--- src/rtl/adder3_rr_sched_pkg.sv ---
// adder3_rr_sched_pkg
// Constants and helpers shared by the adder3_rr_sched scheduler and its
// sub-module.
//   FIFO_DEPTH  number of result slots buffered ahead of the consumer
//   idWidth()   width of a requester index, never narrower than one bit
package adder3_rr_sched_pkg;

  localparam int FIFO_DEPTH = 2;

  function automatic int idWidth(input int n);
    if (n <= 1) return 1;
    return $clog2(n);
  endfunction

endpackage

--- src/rtl/adder3_rr_sched_adder_3in.sv ---
// adder_3in
// Registered three-input unsigned adder with one cycle of latency and no reset.
// The result wraps modulo 2^SUM_WIDTH. Operands wider than the sum can be
// truncated before adding because only the low SUM_WIDTH bits survive anyway.
// Ports:
//   clk_i  clock
//   a_i    operand a, OP_WIDTH bits
//   b_i    operand b, OP_WIDTH bits
//   c_i    operand c, OP_WIDTH bits
//   sum_o  registered (a+b+c) mod 2^SUM_WIDTH
module adder_3in #(
  parameter int OP_WIDTH  = 18,
  parameter int SUM_WIDTH = 20
) (
  input  logic                 clk_i,
  input  logic [OP_WIDTH-1:0]  a_i,
  input  logic [OP_WIDTH-1:0]  b_i,
  input  logic [OP_WIDTH-1:0]  c_i,
  output logic [SUM_WIDTH-1:0] sum_o
);

  logic [SUM_WIDTH-1:0] sum_d;
  logic [SUM_WIDTH-1:0] sum_q;

  assign sum_d = SUM_WIDTH'(a_i) + SUM_WIDTH'(b_i) + SUM_WIDTH'(c_i);

  // The owner qualifies this output with its own valid bit, so no reset.
  always_ff @(posedge clk_i) begin
    sum_q <= sum_d;
  end

  assign sum_o = sum_q;

endmodule

--- src/rtl/adder3_rr_sched.sv ---
// adder3_rr_sched
// Shares one registered 3-input adder among NREQ requesters. A round-robin
// arbiter grants at most one requester per cycle, the granted operands go
// through the adder, and the sums queue in a small FIFO in acceptance order.
// A grant is only given when a FIFO slot is guaranteed for the result.
// Ports:
//   clk, rst             clock, asynchronous active-high reset
//   req_valid/req_ready  per-requester handshake (ready is one-hot or zero)
//   req_a/req_b/req_c    packed operands, requester i at [i*OP_WIDTH +: OP_WIDTH]
//   res_valid/res_ready  result handshake
//   res_sum/res_id       result value and index of the issuing requester
//   idle                 nothing requested, in flight or buffered
module adder3_rr_sched
  import adder3_rr_sched_pkg::*;
#(
  parameter int NREQ      = 4,
  parameter int OP_WIDTH  = 18,
  parameter int SUM_WIDTH = 20,
  localparam int ID_WIDTH = idWidth(NREQ)
) (
  input  logic                     clk,
  input  logic                     rst,
  input  logic [NREQ-1:0]          req_valid,
  output logic [NREQ-1:0]          req_ready,
  input  logic [NREQ*OP_WIDTH-1:0] req_a,
  input  logic [NREQ*OP_WIDTH-1:0] req_b,
  input  logic [NREQ*OP_WIDTH-1:0] req_c,
  output logic                     res_valid,
  input  logic                     res_ready,
  output logic [SUM_WIDTH-1:0]     res_sum,
  output logic [ID_WIDTH-1:0]      res_id,
  output logic                     idle
);

  localparam int PTR_W = (FIFO_DEPTH <= 2) ? 1 : $clog2(FIFO_DEPTH);
  localparam int CNT_W = $clog2(FIFO_DEPTH + 1);

  logic [ID_WIDTH-1:0]  rrPtr_q;
  logic [ID_WIDTH-1:0]  rrPtr_d;
  logic                 pipeValid_q;
  logic [ID_WIDTH-1:0]  pipeId_q;
  logic [SUM_WIDTH-1:0] fifoSum_q [FIFO_DEPTH];
  logic [ID_WIDTH-1:0]  fifoId_q  [FIFO_DEPTH];
  logic [PTR_W-1:0]     wrPtr_q;
  logic [PTR_W-1:0]     rdPtr_q;
  logic [CNT_W-1:0]     fifoCount_q;
  logic [CNT_W-1:0]     fifoCount_d;

  logic                 found;
  logic [ID_WIDTH-1:0]  winner;
  logic                 pop;
  logic                 push;
  logic                 creditOk;
  logic                 handshake;
  logic [CNT_W:0]       usedSlots;
  logic [CNT_W:0]       freeLimit;
  logic [OP_WIDTH-1:0]  opA;
  logic [OP_WIDTH-1:0]  opB;
  logic [OP_WIDTH-1:0]  opC;
  logic [SUM_WIDTH-1:0] adderSum;

  assign pop  = res_valid & res_ready;
  assign push = pipeValid_q;

  // Every accepted op that has not yet been popped owns a slot: either it is
  // in the adder register or it sits in the FIFO. A pop this cycle frees one.
  assign usedSlots = {1'b0, fifoCount_q} + {{CNT_W{1'b0}}, pipeValid_q};
  assign freeLimit = (CNT_W + 1)'(FIFO_DEPTH) + {{CNT_W{1'b0}}, pop};
  assign creditOk  = usedSlots < freeLimit;

  // Round-robin search starting at rrPtr_q, wrapping modulo NREQ.
  always_comb begin
    int idx;
    found  = 1'b0;
    winner = '0;
    idx    = 0;
    for (int k = 0; k < NREQ; k++) begin
      idx = int'(rrPtr_q) + k;
      if (idx >= NREQ) idx = idx - NREQ;
      if (!found && req_valid[idx]) begin
        found  = 1'b1;
        winner = ID_WIDTH'(idx);
      end
    end
  end

  assign req_ready = (!rst && found && creditOk) ? (NREQ'(1) << winner) : '0;
  assign handshake = |(req_valid & req_ready);

  assign opA = req_a[int'(winner)*OP_WIDTH +: OP_WIDTH];
  assign opB = req_b[int'(winner)*OP_WIDTH +: OP_WIDTH];
  assign opC = req_c[int'(winner)*OP_WIDTH +: OP_WIDTH];

  adder_3in #(
    .OP_WIDTH  (OP_WIDTH),
    .SUM_WIDTH (SUM_WIDTH)
  ) u_adder (
    .clk_i (clk),
    .a_i   (opA),
    .b_i   (opB),
    .c_i   (opC),
    .sum_o (adderSum)
  );

  assign rrPtr_d = !handshake ? rrPtr_q :
                   (winner == ID_WIDTH'(NREQ - 1)) ? '0 : winner + 1'b1;

  always_comb begin
    fifoCount_d = fifoCount_q;
    if (push && !pop) fifoCount_d = fifoCount_q + 1'b1;
    else if (!push && pop) fifoCount_d = fifoCount_q - 1'b1;
  end

  // Arbiter pointer and the in-flight tag that travels alongside the adder.
  always_ff @(posedge clk or posedge rst) begin
    if (rst) begin
      rrPtr_q     <= '0;
      pipeValid_q <= 1'b0;
      pipeId_q    <= '0;
    end else begin
      rrPtr_q     <= rrPtr_d;
      pipeValid_q <= handshake;
      pipeId_q    <= winner;
    end
  end

  // Result FIFO. Storage is reset so the outputs read zero during reset.
  always_ff @(posedge clk or posedge rst) begin
    if (rst) begin
      for (int i = 0; i < FIFO_DEPTH; i++) begin
        fifoSum_q[i] <= '0;
        fifoId_q[i]  <= '0;
      end
      wrPtr_q     <= '0;
      rdPtr_q     <= '0;
      fifoCount_q <= '0;
    end else begin
      if (push) begin
        fifoSum_q[wrPtr_q] <= adderSum;
        fifoId_q[wrPtr_q]  <= pipeId_q;
        wrPtr_q            <= wrPtr_q + 1'b1;
      end
      if (pop) rdPtr_q <= rdPtr_q + 1'b1;
      fifoCount_q <= fifoCount_d;
    end
  end

  assign res_valid = (fifoCount_q != '0);
  assign res_sum   = fifoSum_q[rdPtr_q];
  assign res_id    = fifoId_q[rdPtr_q];
  assign idle      = rst | (~|req_valid & ~pipeValid_q & (fifoCount_q == '0));

endmodule
--- config.mk ---
export PLATFORM = asap7
export DESIGN_NAME = adder3_rr_sched
export DESIGN_NICKNAME = d
export VERILOG_FILES = /design/src/rtl/adder3_rr_sched_pkg.sv /design/src/rtl/adder3_rr_sched_adder_3in.sv /design/src/rtl/adder3_rr_sched.sv
export SDC_FILE = /design/constraint.sdc
export NUM_CORES = 1
export LEC_CHECK = 0
export ABC_AREA = 1
export BUFFER_PORTS_ARGS = -buffer_cell BUFx2_ASAP7_75t_R
export CORE_ASPECT_RATIO = 1.5
export CORE_MARGIN = 1.5
export CORE_UTILIZATION = 33
export CORNER = BC
export CTS_CLUSTER_SIZE = 20
export DETAILED_ROUTE_END_ITERATION = 16
export GPL_ROUTABILITY_DRIVEN = 0
export PLACE_DENSITY = 0.52
export SYNTH_ARGS = -nofsm -noshare
export SYNTH_HDL_FRONTEND = slang
export SYNTH_HIERARCHICAL = 1
export SYNTH_MINIMUM_KEEP_SIZE = 0
export SYNTH_SLANG_ARGS = --single-unit
--- constraint.sdc ---
# times in ps, capacitances in fF
create_clock -name clk -period 879 [get_ports clk]
set_input_delay 87.9 -clock clk [delete_from_list [all_inputs] [get_ports clk]]
set_output_delay 87.9 -clock clk [all_outputs]
set_load 2 [all_outputs]
==> key figures, run 1 <==
CTS
  • H-tree levels: 3
  • CTS tree: built
  • Clk buf depth: 2
  • Worst-Skew Late Latency: 41 ps
  • Hold-fix buffer count after cts: 0
  • Clock Pin Slew Worst Setup and Hold Paths: 12 ps
  • CTS root buf: BUFx8
  • Inserted Clock Buffers: 9
  • Post-cts sizing count: 0
  • Clk sinks: 73
  • Postcts setup bufs: 0

Finish
  • Layout area overhead: 18.7%
  • Ant diodes: 0
  • Layout Nets: 1,722
  • FILL cells: about 2,200
  • Layout cell share with drive strength beyond 1: roughly a quarter

Worst setup path
  • Crit-path leading delay family: buffers and inverters
  • Crit Path Class: register to register
  • Crit path launch type: register
  • Slowest CP cell: DFFASRHQNx1
  • CP Buf/Inv Count: 4
  • Top cell by count, worst path: NAND2x1
  • Max incr delay on CP: 102 ps
  • Worst Setup End Kind: register
  • Critical Path AT: between 700 and 800 ps
  • WP data required: 910 ps
  • Worst Path Max Fanout: 36
  • CP cell instances: INVx4 -> NOR2x1 -> NOR2x1 -> NAND2x1 -> NAND2x1 -> NAND2x1 -> OAI21x1 -> NOR2x2 -> INVx2 -> BUFx6f -> OAI21x1 -> NAND2x1 -> FAx1 -> XOR2x2 -> NAND2x1 -> AOI21x1 -> AOI21x1 -> INVx1 -> AO21x1 -> XNOR2x1

Detailed routing
  • Antenna-violating nets left: 0
  • DR WL M3: between 1500 and 2000 um
  • Initial detailed-routing violation count: 190
  • M4 wire len: 463 um
  • Vias: 10,000
  • DRC viols: 0
  • Via density: 6.02
  • M2 Wirelength: between 1000 and 1500 um
  • Total Wirelength: 3520 um
  • Wire length per cell: roughly 2.1 um
  • TritonRoute pass-1 iters: 5

Yosys
  • Mapped Cells: ~1,200
  • Top flip-flop cell by instance count after synthesis: DFFASRHQNx1
  • Synth warn: 33
  • Synth area leader: AOI21x1
  • #FFs+latches synth: 73
  • Post-synth top cells: 311 x INVx1, 241 x AOI21x1, 134 x OAI21x1
  • Netlist cell types: 32
  • Syn Std Cell Area: approximately 130 um2
  • Seq/Total Area, Yosys: 20.0%
  • Top-count cell post-synth: INVx1
  • Synth area leaders: AOI21x1 22%, DFFASRHQNx1 15%, OAI21x1 12%
  • Mean Syn Cell Area: 0.106 um2
  • Post-synth top area share: between 20% and 30%
  • FFs w/ async S/R, synth: 72.6%

Floorplan
  • Chip width: 19.2 um
  • Site Rows: 89
  • Core area: 388 um2
  • Die Y: roughly 27 um
  • Io pins: 251
  • Die area: 524 um2
  • Initial core utilization: 33.5%

STA
  • Clk_skew: 2.08 ps
  • Final setup fails: 0
  • Max Slew Vio Count: 0
  • Setup TNS: 0 ps
  • Max Clock Freq: 1460 MHz
  • Slew headroom: 22.9%
  • Final period util: 77.9%
  • RSZ-0062 raised after global routing: no
  • Min Clock Period, post-route: around 700 ps
  • Fin. Hold Viols: 0
  • Worst Max-Slew Pin Slew: between 200 and 250 ps

Run
  • # Max-Cap Violations: 0

Global routing
  • First-pass GRT wire length: 5390 um
  • Largest net degree at the start of global routing: 92
  • Grt total ovfl: 0
  • Vias in the first global route: 9,743
  • Overall routing resource usage: 8.14%

Placed design
  • DP Wirelength: 2970 um
  • Port bufs: 250

Min path
  • Worst hold path class: register to register

Status
  • Status: finished, final reports clean
state kept, by name, summed over array words and instances, names as in the netlist:
register	cells
pipeId_q	2
rrPtr_q	2
fifoCount_q	2
fifoSum_q	40
wrPtr_q	1
u_adder/sum_o	20
fifoId_q	4
rdPtr_q	1
pipeValid_q	1
cells by family after synthesis:
| group | after synthesis | synth area share (%) |
|---|---|---|
| fa+ha+maj | 20 | 3.09 |
| compound gates | 455 | 39.3 |
| xor+xnor | 36 | 4.50 |
| flops | 73 | 20.0 |
| buf+inv | 391 | 15.7 |
| simple gates | 249 | 17.4 |
| other cells | 1 | 0.0337 |
stage by stage:
step | util, % | area [um2] | worst slack [ps] | hold WS [ps] | std cells
global route | 39.8 | 154 | 163 | 41.6 | 1663
CTS | 39.7 | 154 | 193 | 39.9 | 1662
floorplan | - | 132 | 408 | 39.5 | 1277
global placement | 38.9 | 151 | 204 | 40.8 | 1646
detailed placement | 38.9 | 151 | 192 | 41.9 | 1646
finish | 39.8 | 154 | 194 | 39.9 | 1663
layout make-up:
type / instances / area (um2) / area share [%]
Tie cell: 53 / 2.32 / 1.50
Tap cell: 178 / 5.19 / 3.36
Timing Repair Buffer: 266 / 20.2 / 13.1
Clock buffer: 13 / 2.74 / 1.78
Sequential cell: 73 / 25.9 / 16.8
Inverter: 317 / 14.0 / 9.09
Multi-Input combinational cell: 760 / 83.6 / 54.2
Clock inverter: 3 / 0.292 / 0.189
placed cells by master, fill, tap and decap left out, types with 2 or more instances in the layout:
cell,instances
INVx1,311
XOR2x1,3
AND3x1,6
AOI21x1,241
XNOR2x1,2
INVx2,3
DFFASRHQNx1,53
AO21x1,56
FAx1,19
BUFx8,10
NOR2x2,5
XNOR2x2,15
INVx3,2
XOR2x2,16
OAI21x1,134
BUFx2,250
DFFHQNx1,20
AND2x2,9
BUFx6f,6
BUFx3,9
NOR2x1,100
OA21x2,24
INVx4,2
BUFx24,2
NAND2x2,4
NAND2x1,121
TIEHIx1,53
routing by layer:
layer  up-vias  part of all wire (%)  global-route usage [%]
M7           -                     0                       0
M6           0                     0                       0
M5           0                   3.8                    2.13
M4          93                    13                    5.04
M3         553                    47                    16.1
M2        5210                    36                    16.6
M1        4160                     -                       -
worst paths after layout:
path | start | end | slack [ps] | cells past startpoint
setup reg to reg | rrPtr_q[0] | u_adder/sum_o[11] | 194 | 20
hold / removal | pipeId_q[0] | fifoId_q[0] | 40 | 1
setup / recovery | rrPtr_q[0] | u_adder/sum_o[11] | 194 | 20
min in group asynchronous | rst | fifoCount_q[0] | 73 | 3
hold reg to reg | pipeId_q[0] | fifoId_q[0] | 40 | 1
max in group asynchronous | rst | fifoSum_q[29] | 759 | 3
Power of run 1 is not shown: default switching activity piles up to over one toggle a cycle in this logic, so the estimate is an artifact.
==> inputs of run 2 (changes only) <==
Settings changed: ABC_AREA 1 to 0, PLACE_DENSITY 0.52 to 0.56.
Clock period 879 ps to 570 ps, I/O delays scaled along.
==> key figures, run 2 <==
Status
  • Status: finished, final reports clean (unchanged)

Global routing
  • First-pass GRT wire length: 3960 um (was 5390 um)
  • Overall routing resource usage: 7.85% (was 8.14%)
  • Grt total ovfl: 0 (unchanged)
  • Largest net degree at the start of global routing: 89 (was 92)
  • Vias in the first global route: 7,392 (was 9,743)

CTS
  • H-tree levels: 3 (unchanged)
  • Post-cts sizing count: 0 (unchanged)
  • Clk sinks: 73 (unchanged)
  • Postcts setup bufs: 0 (unchanged)
  • Inserted Clock Buffers: 9 (unchanged)
  • CTS root buf: BUFx4 (was BUFx8)
  • Clock Pin Slew Worst Setup and Hold Paths: 12 ps (about the same)
  • Hold-fix buffer count after cts: 0 (unchanged)
  • Clk buf depth: 2 (unchanged)
  • CTS tree: built (unchanged)
  • Worst-Skew Late Latency: 48 ps (was 41 ps)

Worst setup path
  • Critical Path End: u_adder/sum_o[17] (was u_adder/sum_o[11])
  • Worst Setup End Kind: register (unchanged)
  • Worst Path Max Fanout: 86 (was 36)
  • Critical Path AT: 570 ps (was 716 ps)
  • Reg-to-Reg End: u_adder/sum_o[17] (was u_adder/sum_o[11])
  • Critical R2R Launch: rrPtr_q[0] (unchanged)
  • CP Launch Point: rrPtr_q[0] (unchanged)
  • Reg2Reg Setup Slack: 39 ps (was 194 ps)
  • Crit Path Class: register to register (unchanged)
  • WP data required: 609 ps (was 910 ps)
  • Crit path launch type: register (unchanged)
  • R2R depth: 15 (was 20)

Detailed routing
  • Initial detailed-routing violation count: 159 (was 190)
  • Vias: 7,732 (was 10,000)
  • DRC viols: 0 (unchanged)
  • TritonRoute pass-1 iters: 4 (was 5)
  • Antenna-violating nets left: 0 (unchanged)
  • Via density: 6.44 (was 6.02)
  • Wire length per cell: 2.18 um (was 2.11 um)
  • Total Wirelength: 2620 um (was 3520 um)

Yosys
  • Mean Syn Cell Area: 0.120 um2 (was 0.106 um2)
  • XOR/XNOR Fraction of Synth Area: 6.28% (was 4.50%)
  • Synth area leader: DFFASRHQNx1 (was AOI21x1)
  • Synth warn: 33 (unchanged)
  • Syn Std Cell Area: 93.1 um2 (was 130 um2)
  • Adder-cell share of the synthesized area: 6.85% (was 3.09%)
  • Post-synth top area share: 21.6% (about the same)
  • Synth area leaders: DFFASRHQNx1 22%, AND3x1 20%, OA21x2 9.1% (was AOI21x1 22%, DFFASRHQNx1 15%, OAI21x1 12%)
  • Simple-gate portion of the synthesized area: 38.1% (was 17.4%)
  • Largest family of logic cells by synthesized area: simple AND/OR/NAND/NOR gates (was compound AO/OA/AOI/OAI gates)
  • Compound-cell area share of the yosys netlist: 11.9% (was 39.3%)
  • Post-synth top cells: 218 x AND3x1, 84 x NAND2x1, 83 x OA21x2 (was 311 x INVx1, 241 x AOI21x1, 134 x OAI21x1)
  • #FFs+latches synth: 73 (unchanged)
  • FFs w/ async S/R, synth: 72.6% (unchanged)
  • Top-count cell post-synth: AND3x1 (was INVx1)
  • Top flip-flop cell by instance count after synthesis: DFFASRHQNx1 (unchanged)
  • Seq/Total Area, Yosys: 27.9% (was 20.0%)
  • Mapped Cells: 778 (was 1,225)
  • Netlist cell types: 31 (was 32)

Finish
  • Layout cell share with drive strength beyond 1: 43.5% (was 24.6%)
  • Layout area overhead: 26.1% (was 18.7%)
  • Final Util: 42.4% (was 39.8%)
  • Most flops, register: fifoSum_q (unchanged)
  • Area taken by flip-flops and latches: 25.9 um2 (unchanged)
  • Area of the multi-input gates: 58.7 um2 (was 83.6 um2)
  • Max reg flops: 40 (unchanged)
  • Final std cells w/o fill: 1,200 (was 1,663)
  • Most frequent cells in the layout: 250 x BUFx2, 218 x AND3x1, 84 x NAND2x1 (was 311 x INVx1, 250 x BUFx2, 241 x AOI21x1)
  • Ant diodes: 0 (unchanged)
  • Commonest non-fill, non-tap cell in the layout: BUFx2 (was INVx1)
  • Layout Nets: 1,287 (was 1,722)
  • FILL cells: 1,608 (was 2,207)

STA
  • Final period util: 93.1% (was 77.9%)
  • Min Clock Period, post-route: 531 ps (was 685 ps)
  • Worst Max-Slew Pin Slew: 179 ps (was 247 ps)
  • Final setup fails: 0 (unchanged)
  • Setup TNS: 0 ps (unchanged)
  • RSZ-0062 raised after global routing: no (unchanged)
  • Setup WS post-layout: 39.3 ps (was 194 ps)
  • Max Clock Freq: 1880 MHz (was 1460 MHz)
  • Fin. Hold Viols: 0 (unchanged)
  • Slew headroom: 44.2% (was 22.9%)
  • Clk_skew: 2.93 ps (was 2.08 ps)
  • Max Slew Vio Count: 0 (unchanged)

Floorplan
  • Core area: 277 um2 (was 388 um2)
  • Io pins: 251 (unchanged)
  • Die area: 394 um2 (was 524 um2)
  • Chip width: 16.7 um (was 19.2 um)
  • Initial core utilization: 33.6% (was 33.5%)
  • Die Y: 23.6 um (was 27.3 um)
  • Site Rows: 75 (was 89)

Min path
  • Worst hold path class: input port to register (was register to register)
  • Hold path depth: 3 (was 1)

Placed design
  • Post-placement cell count: 1,184 (was 1,646)
  • Port bufs: 250 (unchanged)
  • Setup WS pre-CTS: 54.5 ps (was 192 ps)
  • DP Wirelength: 2200 um (was 2970 um)

Run
  • # Max-Cap Violations: 0 (unchanged)
## run 2: layout make-up
| class | instances | share of cell area, % |
|---|---|---|
| flip-flops and latches | 73 | 22.1 |
| clock buffers | 10 | 1.85 |
| well taps | 150 | 3.73 |
| multi-input cells | 571 | 50.0 |
| repair buffers | 267 | 17.0 |
| clock inverters | 6 | 0.658 |
| tie cells | 53 | 1.97 |
| inverters | 70 | 2.68 |
## run 2: metrics by stage
stage               hold WS (ps)  instance area (um2)
floorplan                   44.7                 95.3
global placement            45.5                  114
detailed placement          45.4                  114
CTS                         32.8                  117
global route                33.3                  117
finish                      34.1                  117
## run 2: worst min path at each step
stage | start | endpoint | slack, ps
after floorplan | u_adder/sum_o[0] | fifoSum_q[0] | 45
after global placement | u_adder/sum_o[4] | fifoSum_q[24] | 45
after detailed placement | u_adder/sum_o[10] | fifoSum_q[10] | 45
after CTS | res_ready | fifoCount_q[1] | 33
after global routing | res_ready | fifoCount_q[1] | 33
final | res_ready | fifoCount_q[1] | 34
## run 2: per-layer routing
metal  track usage, %  wire length (um)  share of wire [%]  vias to the layer above
M5               2.86               143                5.5                        0
M6                  0                 0                  0                        0
M3               16.0              1250                 48                      468
M4               5.60               375                 14                      115
M2               14.1               848                 32                     4038
M1                  -                 -                  -                     3111
M7                  0                 0                  0                        -
## run 2: critical path, cell delays in order (launching register included)
cell,delay [ps]
DFFASRHQNx1,56
NAND2x1,16
OA211x2,22
OAI21x1,12
BUFx6f,27
BUFx3,49
AND3x1,21
OR4x1,31
FAx1,96
OR2x2,36
MAJx2,20
OA21x2,18
OA21x2,17
OA21x2,17
NAND2x1,11
XNOR2x1,16
## run 2: kinds of logic (layout without fill, tap and decap cells)
family                   count (synthesis)  count (layout)
other                                    1              53
XOR/XNOR                                36              36
flip-flops                              73              73
adder cells (fa/ha/maj)                 38              38
AO/OA/AOI/OAI                          101             101
AND/OR/NAND/NOR                        396             396
buffers and inverters                  133             353
Power of run 2 is left out for the same reason.
